==> config.mk <==
export PLATFORM = asap7
export DESIGN_NAME = inst_fetch_resp
export DESIGN_NICKNAME = d
export VERILOG_FILES = /design/src/rtl/inst_fetch_resp_pkg.sv /design/src/rtl/inst_fetch_resp.sv
export SDC_FILE = /design/constraint.sdc
export NUM_CORES = 1
export LEC_CHECK = 0
export BUFFER_PORTS_ARGS = -buffer_cell BUFx2_ASAP7_75t_R
export CELL_PAD_IN_SITES_DETAIL_PLACEMENT = 1
export CELL_PAD_IN_SITES_GLOBAL_PLACEMENT = 1
export CORE_UTILIZATION = 40
export CORNER = TC
export DETAILED_ROUTE_END_ITERATION = 6
export PLACE_DENSITY_LB_ADDON = 0.1
export SLEW_MARGIN = 20
export SYNTH_ARGS = -nofsm -noshare
export SYNTH_HDL_FRONTEND = slang
export SYNTH_SLANG_ARGS = --single-unit
==> constraint.sdc <==
# times in ps, capacitances in fF
create_clock -name clk -period 850 [get_ports clk]
set_input_delay 170 -clock clk [delete_from_list [all_inputs] [get_ports clk]]
set_output_delay 170 -clock clk [all_outputs]
set_load 5 [all_outputs]
==> src/rtl/inst_fetch_resp_pkg.sv <==
// Shared fetch-path configuration and types for the instruction fetch responder.
package inst_fetch_resp_pkg;

    localparam int          XLEN         = 32;
    localparam logic [31:0] BOOT_IT_ADDR = 32'h0000_0000;
    localparam int          IT_RAM_DEPTH = 4096;
    localparam logic        RST_ENABLE   = 1'b1;
    localparam logic        TURE         = 1'b1;
    localparam logic        WRITE_ENABLE = 1'b1;
    localparam logic [31:0] NOP_INST     = 32'h0000_0013;
    localparam int          IT_ADDR_W    = $clog2(IT_RAM_DEPTH / 4);

    typedef struct packed {
        logic [31:0] inst;
        logic        valid;
        logic        fault;
    } fetch_out_t;

endpackage

==> src/rtl/inst_fetch_resp.sv <==
// Fetch responder: drives the instruction RAM from the PC and presents the
// returned instruction to decode, tracking the PC register's stall/redirect rules.
module inst_fetch_resp
    import inst_fetch_resp_pkg::*;
#(
    parameter int               XLEN      = inst_fetch_resp_pkg::XLEN,
    parameter logic [XLEN-1:0]  BOOT_ADDR = inst_fetch_resp_pkg::BOOT_IT_ADDR,
    parameter int               IT_DEPTH  = inst_fetch_resp_pkg::IT_RAM_DEPTH,
    parameter logic [31:0]      NOP_INST  = inst_fetch_resp_pkg::NOP_INST
) (
    input  logic                          clk,
    input  logic                          rst,
    input  logic [XLEN-1:0]               pc_addr,
    input  logic                          pc_en,
    input  logic                          load_hazard,
    input  logic                          pc_write_flag,
    input  logic [XLEN-1:0]               pc_write_addr,
    output logic                          ram_en,
    output logic [$clog2(IT_DEPTH/4)-1:0] ram_addr,
    input  logic [31:0]                   ram_rdata,
    output logic [31:0]                   id_inst,
    output logic [XLEN-1:0]               id_pc,
    output logic                          id_valid,
    output logic                          id_fault
);

    localparam int         AW       = $clog2(IT_DEPTH / 4);
    localparam logic [1:0] ST_BOOT  = 2'd0;
    localparam logic [1:0] ST_RUN   = 2'd1;
    localparam logic [1:0] ST_STALL = 2'd2;
    // One bit wider than XLEN so the end-of-RAM bound cannot wrap.
    localparam logic [XLEN:0] LIMIT = {1'b0, BOOT_ADDR} + (XLEN+1)'(IT_DEPTH);

    logic [1:0]      state;
    logic [XLEN-1:0] pc_q;
    logic            en_q;
    logic            flush_q;
    logic            fault_q;
    fetch_out_t      hold;
    fetch_out_t      run_out;
    fetch_out_t      cur_out;
    logic            bad;
    logic            redir_ok;
    logic [XLEN-1:0] offset;

    always_comb begin
        bad      = (pc_addr[1:0] != 2'b00) || (pc_addr < BOOT_ADDR) ||
                   ({1'b0, pc_addr} >= LIMIT);
        redir_ok = pc_write_flag && !load_hazard && ({1'b0, pc_write_addr} < LIMIT);
        offset   = pc_addr - BOOT_ADDR;
    end

    assign ram_en   = pc_en && !load_hazard && !bad;
    assign ram_addr = AW'(offset >> 2);

    always_comb begin
        run_out.inst  = (flush_q || fault_q || !en_q) ? NOP_INST : ram_rdata;
        run_out.valid = en_q && !flush_q;
        run_out.fault = fault_q && !flush_q;
    end

    always_comb begin
        cur_out = '{inst: NOP_INST, valid: 1'b0, fault: 1'b0};
        case (state)
            ST_BOOT:  cur_out = '{inst: NOP_INST, valid: 1'b0, fault: 1'b0};
            ST_RUN:   cur_out = run_out;
            ST_STALL: cur_out = hold;
            default:  cur_out = '{inst: NOP_INST, valid: 1'b0, fault: 1'b0};
        endcase
    end

    assign id_inst  = cur_out.inst;
    assign id_valid = cur_out.valid;
    assign id_fault = cur_out.fault;
    assign id_pc    = pc_q;

    // A hazard freezes the fetch pipeline; hold is captured only on stall entry.
    always_ff @(posedge clk or posedge rst) begin
        if (rst) begin
            state   <= ST_BOOT;
            pc_q    <= BOOT_ADDR;
            en_q    <= 1'b0;
            flush_q <= 1'b0;
            fault_q <= 1'b0;
            hold    <= '{inst: NOP_INST, valid: 1'b0, fault: 1'b0};
        end else if (load_hazard) begin
            state <= ST_STALL;
            if (state != ST_STALL) begin
                hold <= cur_out;
            end else begin
                hold <= hold;
            end
        end else begin
            state   <= ST_RUN;
            pc_q    <= pc_addr;
            en_q    <= pc_en;
            fault_q <= bad && pc_en;
            flush_q <= redir_ok;
            hold    <= hold;
        end
    end

endmodule

==> impl_metrics.json, run 1 <==
{
  "cts_root_buf": "BUFx4",
  "port_buffers": 165,
  "viasPerCell": 6.62,
  "grt_overflow": 0,
  "yosys.cell_types.count": 24,
  "drive_above_1_share": 0.420,
  "grt_pass1_vias": 4503,
  "synth_top_cell_by_area": "DFFASRHQNx1",
  "dp_slack_ps": 305,
  "worstMarginPinSlew_ps": 234,
  "synth.avg_cell_area_um2": 0.140,
  "dr.pass1.iters": 4,
  "end_kind": "primary output",
  "fmax_ghz": 1.59,
  "final_nets": 690,
  "required_ps": 680,
  "yosysSeqAreaShare": 0.511,
  "status": "finished, final reports clean",
  "synthFlopType": "DFFASRHQNx1",
  "diodes": 0,
  "crit_path_start_kind": "flop",
  "place_area_um2": 67.7,
  "ir_drop_uv": 1020,
  "clk_pin_slew_ps": 21,
  "cpPeakStageDelay_ps": 147,
  "tns_ps": 0,
  "p_int_uw": 130,
  "cap_violations": 0,
  "first_iter_violations": 117,
  "rows": 42,
  "netlist.area_leader.share": 0.511,
  "p_comb_frac": 0.269,
  "ys_warn_count": 1,
  "cts_hold_buf": 0,
  "ctsResizeCount": 0,
  "synth_common_cells": "INVx1 (72), DFFASRHQNx1 (71), AO21x1 (39)",
  "hold_viol": 0,
  "fp.dieW_um": 13.5,
  "critical-path-top-delay-family": "flip-flops",
  "hpwlAfterDp_um": 952,
  "grt_pass1_wl_um": 2150,
  "async_reset_ff_frac": 1.00,
  "post-cts-setup-buffers": 0,
  "sw_frac_of_total": 0.342,
  "synth_cells": 377,
  "maxSlewViolCount": 0,
  "wl_per_cell_um": 2.01,
  "stdcell_count": 677,
  "cts_buffers": 9,
  "route.detailed.drc": 0,
  "finClkSkew_ps": 3.02,
  "cts-htree-levels": 3,
  "period_share": 0.738,
  "period_needed_ps": 628,
  "cts.path.max_buffers": 2,
  "synthTopCellsByArea": "DFFASRHQNx1 (51%), AO32x1 (6.6%), AO21x1 (6.5%)",
  "die_h_um": 13.5,
  "gp_congestion": 0.554,
  "final-setup-viol-count": 0,
  "antenna_left": 0,
  "routed_wl_um": 1360,
  "fill_cells": 986,
  "hold_class": "flop to flop",
  "relSlewSlack": 0.270,
  "worstSkewPairLatency_ps": 62,
  "route.vias.total": 4479,
  "yosysMostFrequentCell": "INVx1",
  "path_max_fanout": 64,
  "cts_tree": "done",
  "final_area_um2": 69.3,
  "leakage_uw": 0.0495,
  "crit_type": "flop to primary output",
  "grt_usage": 0.0930,
  "grt_start_max_net_pins": 71,
  "place_inst": 662,
  "setup_ws_ps": 222,
  "ioPinCount": 178,
  "core_um2": 130,
  "slowest_stage": "DFFASRHQNx1",
  "p_sw_uw": 67.5,
  "p_seq_frac": 0.394,
  "cp_num_buf_inv": 2,
  "clock_sinks": 71,
  "worstPathCellList": "INVx3 > AND5x2 > AO32x1 > BUFx2",
  "syn_area_um2": 52.7,
  "syn_to_final_growth_pct": 31.6,
  "power.density_nw_per_um2": 2850,
  "start_util": 0.406,
  "p_clk_frac": 0.336,
  "yosys_register_bits": 71,
  "worstPathArrival_ps": 458,
  "die-area_um2": 182,
  "rsz0062_at_grt": "false"
}
[routing by layer]
| metal | GRT usage | vias up | routed length, um |
|---|---|---|---|
| M7 | 0 | - | 0 |
| M3 | 0.179 | 282 | 642 |
| M2 | 0.192 | 2448 | 483 |
| M1 | - | 1639 | - |
| M4 | 0.0384 | 110 | 130 |
| M6 | 0 | 0 | 0 |
| M5 | 0.0517 | 0 | 106 |
[sequential cells by signal, summed over array words and instances (netlist names)]
| signal | flops |
|---|---|
| hold | 34 |
| id_pc | 32 |
| flush_q | 1 |
| fault_q | 1 |
| state | 2 |
| en_q | 1 |
[stage by stage]
stage          utilization  power (uW)  hold WS [ps]
5_1_grt              0.534         205          64.0
2_1_floorplan            -         116          59.3
4_1_cts              0.534         199          61.3
3_3_place_gp         0.519         132          60.7
6_report             0.534         197          61.4
3_5_place_dp         0.521         133          61.8
[final timing paths]
check / from / to / slack (ps) / depth (start not counted)
max in group asynchronous: rst / hold[20]$_DFFE_PP0P_ / 579 / 3
min reg2reg: hold[3]$_DFFE_PP1P_ / hold[3]$_DFFE_PP1P_ / 61 / 1
min: hold[3]$_DFFE_PP1P_ / hold[3]$_DFFE_PP1P_ / 61 / 1
min in group asynchronous: rst / id_pc[8]$_DFFE_PP0N_ / 137 / 2
max: state[0]$_DFF_PP0_ / id_inst[31] / 222 / 4
max reg2reg: state[0]$_DFF_PP0_ / hold[33]$_DFFE_PP0P_ / 452 / 4
[kinds of logic (layout without fill, tap and decap cells)]
logic type,Yosys count,count (layout),synth area share
AOI/OAI and AO/OA,104,104,0.204
buffers and inverters,114,260,0.123
DFF,71,71,0.511
other,1,71,0.000830
and+or+nand+nor,87,87,0.161
[worst register-to-register path, delay by kind of cell, from the launching register on]
kind / cells / stage delay [ps]
AND/OR/NAND/NOR: 2 / 187
flip-flops: 1 / 147
buffers and inverters: 1 / 28
AO/OA/AOI/OAI: 1 / 18
[power groups by stage]
stage | clock, uW | combinational (uW) | sequential (uW)
2_1_floorplan | 0 | 37.4 | 79.1
3_3_place_gp | 0 | 52.4 | 79.8
3_5_place_dp | 0 | 53.3 | 79.9
4_1_cts | 68.0 | 53.5 | 77.9
5_1_grt | 71.3 | 55.9 | 78.2
6_report | 66.4 | 53.2 | 77.9
[placed cells by master, fill, tap and decap left out, types with 7 or more instances in the layout]
cell type    Yosys  layout
AND2x2          34      34
AND4x1          32      32
AO21x1          39      39
AO21x2          25      25
AO32x1          30      30
BUFx2           35     168
BUFx4            0       9
DFFASRHQNx1     71      71
INVx1           72      71
OR4x1            7       7
TIEHIx1          1      71
[final cells by class]
class / count / area (um^2) / share of cell area
Tie cell: 71 / 3.11 / 0.0448
Sequential cell: 71 / 26.9 / 0.388
Clock buffer: 15 / 1.66 / 0.0240
Multi-Input combinational cell: 191 / 19.2 / 0.277
Timing Repair Buffer: 171 / 12.7 / 0.183
Inverter: 74 / 3.30 / 0.0475
Tap cell: 84 / 2.45 / 0.0353
Power figures use the tool's default switching activity.
==> inputs of run 2 (changes only) <==
--- a/config.mk
+++ b/config.mk
@@ -5,10 +5,11 @@
 export SDC_FILE = /design/constraint.sdc
 export NUM_CORES = 1
 export LEC_CHECK = 0
+export ABC_AREA = 1
 export BUFFER_PORTS_ARGS = -buffer_cell BUFx2_ASAP7_75t_R
 export CELL_PAD_IN_SITES_DETAIL_PLACEMENT = 1
 export CELL_PAD_IN_SITES_GLOBAL_PLACEMENT = 1
-export CORE_UTILIZATION = 40
+export CORE_UTILIZATION = 38
 export CORNER = TC
 export DETAILED_ROUTE_END_ITERATION = 6
 export PLACE_DENSITY_LB_ADDON = 0.1
==> constraint.sdc (replaced) <==
# times in ps, capacitances in fF
create_clock -name clk -period 595 [get_ports clk]
set_input_delay 119 -clock clk [delete_from_list [all_inputs] [get_ports clk]]
set_output_delay 119 -clock clk [all_outputs]
set_load 5 [all_outputs]
==> impl_metrics.json, run 2 <==
{
  "cts.path.max_buffers": 2,
  "route.m4.wl_um": 121,
  "start_util": 0.389,
  "worstSkewPairLatency_ps": 62,
  "dr_wl_m3_um": 584,
  "rr_worst_depth": 6,
  "synthTopCellsByArea": "DFFASRHQNx1 (46%), NOR2x1 (15%), AO21x1 (11%)",
  "finClkSkew_ps": 3.78,
  "path_max_fanout": 14,
  "gp_congestion": 0.535,
  "period_share": 0.803,
  "p_clk_frac": 0.330,
  "yosys.cell_types.count": 25,
  "clock_sinks": 71,
  "synthFlopType": "DFFASRHQNx1",
  "largest_register_ffs": 34,
  "route.vias.total": 4298,
  "grt_usage": 0.0765,
  "regMostFlops": "hold",
  "worstMarginPinSlew_ps": 217,
  "seq_area_um2": 26.9,
  "final_area_um2": 74.9,
  "cts_buffers": 9,
  "status": "finished, final reports clean",
  "hold_path_depth": 2,
  "multi_input_area_um2": 23.3,
  "p_seq_frac": 0.395,
  "grt_pass1_vias": 4498,
  "routed_wl_um": 1270,
  "p_sw_uw": 103,
  "worstPathArrival_ps": 359,
  "hold_viol": 0,
  "viasPerCell": 5.55,
  "netlist.area_leader.share": 0.463,
  "diodes": 0,
  "power.density_nw_per_um2": 3830,
  "core_um2": 150,
  "cts_tree": "done",
  "yosys_register_bits": 71,
  "synth_top_cell_by_area": "DFFASRHQNx1",
  "ir_drop_uv": 1100,
  "async_reset_ff_frac": 1.00,
  "final_common_cell": "BUFx2",
  "die-area_um2": 207,
  "post-cts-setup-buffers": 0,
  "place_area_um2": 73.2,
  "yosysSeqAreaShare": 0.463,
  "final-setup-viol-count": 0,
  "m2_length_um": 480,
  "route.detailed.drc": 0,
  "grt_pass1_wl_um": 2050,
  "antenna_left": 0,
  "sw_frac_of_total": 0.358,
  "fp.dieW_um": 14.4,
  "hold_class": "flop to flop",
  "fill_cells": 1165,
  "ys_warn_count": 1,
  "port_buffers": 165,
  "clk_pin_slew_ps": 22,
  "synth.avg_cell_area_um2": 0.127,
  "p_comb_frac": 0.275,
  "synth_common_cells": "NOR2x1 (103), INVx1 (102), AO21x1 (75)",
  "syn_to_final_growth_pct": 28.8,
  "ctsResizeCount": 0,
  "grt_start_max_net_pins": 66,
  "final_nets": 780,
  "fmax_ghz": 2.09,
  "rsz0062_at_grt": "false",
  "period_needed_ps": 478,
  "cts-htree-levels": 3,
  "total_power_uw": 287,
  "dr.pass1.iters": 3,
  "yosysMostFrequentCell": "NOR2x1",
  "wl_per_cell_um": 1.64,
  "cts_root_buf": "BUFx4",
  "crit_type": "flop to primary output",
  "leakage_uw": 0.0534,
  "required_ps": 476,
  "final_cell_mix": "BUFx2 (168), NOR2x1 (103), INVx1 (101)",
  "ioPinCount": 178,
  "relSlewSlack": 0.322,
  "end_kind": "primary output",
  "rows": 45,
  "maxSlewViolCount": 0,
  "hpwlAfterDp_um": 984,
  "synth_cells": 458,
  "cap_violations": 0,
  "grt_overflow": 0,
  "tns_ps": 0,
  "syn_area_um2": 58.2,
  "die_h_um": 14.4,
  "p_int_uw": 184,
  "drive_above_1_share": 0.345,
  "cts_hold_buf": 0,
  "crit_path_start_kind": "flop",
  "first_iter_violations": 87
}
[run 2: cell types whose count changed in the layout (fill, tap and decap cells not counted), moves of 5 or more]
| cell | before | now |
|---|---|---|
| AND2x2 | 34 | 5 |
| AND4x1 | 32 | 0 |
| AO21x1 | 39 | 75 |
| AO21x2 | 25 | 20 |
| AO32x1 | 30 | 0 |
| INVx1 | 71 | 101 |
| NAND2x1 | 1 | 10 |
| NOR2x1 | 1 | 103 |
| NOR2x2 | 0 | 11 |
| OR4x1 | 7 | 1 |
[run 2: critical path, cell delays in order (launching register included)]
cell and delay [ps]:
DFFASRHQNx1 72, AND3x4 39, NAND2x2 51, BUFx3 53, NOR2x1 19, AO21x1 24
BUFx2 28
[run 2: layout make-up]
type | instances | area share
flip-flops and latches | 71 | 0.359
multi-input cells | 249 | 0.310
repair buffers | 172 | 0.169
inverters | 105 | 0.0623
tie cells | 71 | 0.0415
well taps | 90 | 0.0350
clock buffers | 14 | 0.0206
clock inverters | 2 | 0.00195
[run 2: logic make-up after synthesis]
family / Yosys count / share of synthesized area
other: 1 / 0.000752
and+or+nand+nor: 143 / 0.231
AOI/OAI and AO/OA: 106 / 0.169
DFF: 71 / 0.463
buffers and inverters: 137 / 0.137
[run 2: path summary, 6_finish.rpt]
kind / slack, ps / to / startpoint
setup / recovery: 117 / id_inst[29] / flush_q$_DFFE_PP0N_
hold / removal: 70 / id_pc[12]$_DFFE_PP0N_ / id_pc[12]$_DFFE_PP0N_
setup reg to reg: 275 / hold[27]$_DFFE_PP0P_ / state[1]$_DFF_PP0_
hold reg to reg: 70 / id_pc[12]$_DFFE_PP0N_ / id_pc[12]$_DFFE_PP0N_
max in group asynchronous: 399 / id_pc[6]$_DFFE_PP0N_ / rst
min in group asynchronous: 90 / hold[21]$_DFFE_PP0P_ / rst
[run 2: power by group through the flow]
| stage | Combinational (uW) | Sequential (uW) | Clock (uW) |
|---|---|---|---|
| 2_1_floorplan | 57.9 | 116 | 0 |
| 3_3_place_gp | 78.8 | 116 | 0 |
| 3_5_place_dp | 79.4 | 116 | 0 |
| 4_1_cts | 79.7 | 113 | 97.7 |
| 5_1_grt | 83.0 | 114 | 102 |
| 6_report | 78.8 | 113 | 94.8 |
[run 2: layer usage]
layer  part of all wire  vias to the layer above  GRT usage
M7                    0                        -          0
M6                    0                        0          0
M5                0.065                        0     0.0399
M4                0.095                       94     0.0405
M3                 0.46                      234      0.147
M2                 0.38                     2243      0.151
M1                    -                     1727          -
[run 2: per-stage QoR]
| step | hold WS, ps | util | worst slack, ps | cells |
|---|---|---|---|---|
| 2_1_floorplan | 69.9 | - | 201 | 528 |
| 3_3_place_gp | 68.9 | 0.489 | 185 | 758 |
| 3_5_place_dp | 71.0 | 0.489 | 185 | 758 |
| 4_1_cts | 69.4 | 0.501 | 113 | 774 |
| 5_1_grt | 67.7 | 0.501 | 98.2 | 774 |
| 6_report | 69.5 | 0.501 | 117 | 774 |
==> inputs of run 3 (changes only) <==
==> constraint.sdc (replaced) <==
# times in ps, capacitances in fF
create_clock -name clk -period 450 [get_ports clk]
set_input_delay 90 -clock clk [delete_from_list [all_inputs] [get_ports clk]]
set_output_delay 90 -clock clk [all_outputs]
set_load 5 [all_outputs]
==> impl_metrics.json, run 3 (synthesized netlist as in run 2, its figures left out) <==
{
  "post-cts-setup-buffers": 0,
  "path_max_fanout": 15,
  "ir_drop_uv": 1630,
  "grt_overflow": 0,
  "period_share": 0.928,
  "end_kind": "primary output",
  "period_needed_ps": 418,
  "fmax_ghz": 2.39,
  "required_ps": 360,
  "drive_above_1_share": 0.345,
  "relSlewSlack": 0.489,
  "power.density_nw_per_um2": 5350,
  "setup_ws_ps": 32.2,
  "die-area_um2": 207,
  "hold_class": "input pin to flop",
  "core_um2": 150,
  "dp_slack_ps": 93.0,
  "worstPathArrival_ps": 328,
  "cap_violations": 0,
  "use_m2": 0.149,
  "m4_usage": 0.0432,
  "wl_per_cell_um": 1.66,
  "worstMarginPinSlew_ps": 164,
  "crit_path_start_kind": "flop",
  "die_h_um": 14.4,
  "grt_usage": 0.0777,
  "routed_wl_um": 1290,
  "rows": 45,
  "hpwlAfterDp_um": 998,
  "cts_buffers": 9,
  "clock_sinks": 71,
  "busiest_layer": "M3",
  "diodes": 0,
  "gp_congestion": 0.532,
  "m3_usage": 0.153,
  "start_util": 0.389,
  "cts.path.max_buffers": 2,
  "final_common_cell": "BUFx2",
  "finClkSkew_ps": 3.50,
  "worstSkewPairLatency_ps": 62,
  "final-setup-viol-count": 0,
  "route.detailed.drc": 0,
  "largest_register_ffs": 34,
  "viasPerCell": 5.65,
  "final_cell_mix": "BUFx2 (167), NOR2x1 (103), INVx1 (101)",
  "regMostFlops": "hold",
  "tns_ps": 0,
  "cts_root_buf": "BUFx4",
  "port_buffers": 165,
  "hold_ws_ps": 44.6,
  "final_nets": 780,
  "grt_pass1_vias": 4615,
  "clk_pin_slew_ps": 20,
  "crit_type": "flop to primary output",
  "ctsResizeCount": 0,
  "route.vias.total": 4373,
  "grt_pass1_wl_um": 2100,
  "antenna_left": 0,
  "fp.dieW_um": 14.4,
  "dr.pass1.iters": 2,
  "rsz0062_at_grt": "false",
  "ioPinCount": 178,
  "cts_hold_buf": 0,
  "status": "finished, final reports clean",
  "syn_to_final_growth_pct": 29.6,
  "cts_tree": "done",
  "leakage_uw": 0.0543,
  "grt_start_max_net_pins": 43,
  "hold_viol": 0,
  "first_iter_violations": 79,
  "maxSlewViolCount": 0,
  "cts-htree-levels": 3
}
-- run 3: final cells by class --
| cell class | instances | area, um^2 |
|---|---|---|
| fill | 1143 | 74.2 |
| sequential | 71 | 26.9 |
| multi-input combinational | 249 | 23.3 |
| timing repair buffer | 172 | 12.7 |
| inverter | 105 | 4.67 |
| tie | 71 | 3.11 |
| tap | 90 | 2.62 |
| clock buffer | 16 | 2.08 |
-- run 3: power by group --
part	leakage, uW	total [uW]	switching, uW	internal, uW
sequential	0.0115	150	8.14	142
combinational	0.0401	104	65.2	39.1
clock	0.00275	149	62.6	86.4
-- run 3: through the flow --
stage | cells | area [um^2] | power [uW] | util
final | 774 | 75.3 | 403 | 0.504
after global routing | 774 | 75.3 | 419 | 0.504
after CTS | 774 | 75.3 | 408 | 0.504
after detailed placement | 758 | 73.3 | 259 | 0.490
after global placement | 758 | 73.3 | 258 | 0.490
after floorplan | 528 | 61.2 | 229 | -
-- run 3: critical path: stages, from the launching register on --
cell,delay (ps)
DFFASRHQNx1,71
AND3x4,39
NAND2x2,32
BUFx6f,42
NOR2x1,20
AO21x1,26
BUFx2,29
-- run 3: metal layers --
metal | vias up | routed length (um)
M1 | 1727 | -
M2 | 2293 | 474
M3 | 259 | 596
M4 | 94 | 137
M5 | 0 | 80
M6 | 0 | 0
M7 | - | 0
-- run 3: worst paths after layout --
kind	start	slack, ps	to	depth (start not counted)
setup / recovery	flush_q$_DFFE_PP0N_	32	id_inst[16]	6
setup reg to reg	state[1]$_DFF_PP0_	110	hold[23]$_DFFE_PP0P_	6
min in group asynchronous	rst	52	id_pc[18]$_DFFE_PP0N_	2
max in group asynchronous	rst	289	hold[17]$_DFFE_PP0P_	3
hold reg to reg	id_pc[13]$_DFFE_PP0N_	69	id_pc[13]$_DFFE_PP0N_	2
hold / removal	load_hazard	45	state[1]$_DFF_PP0_	1
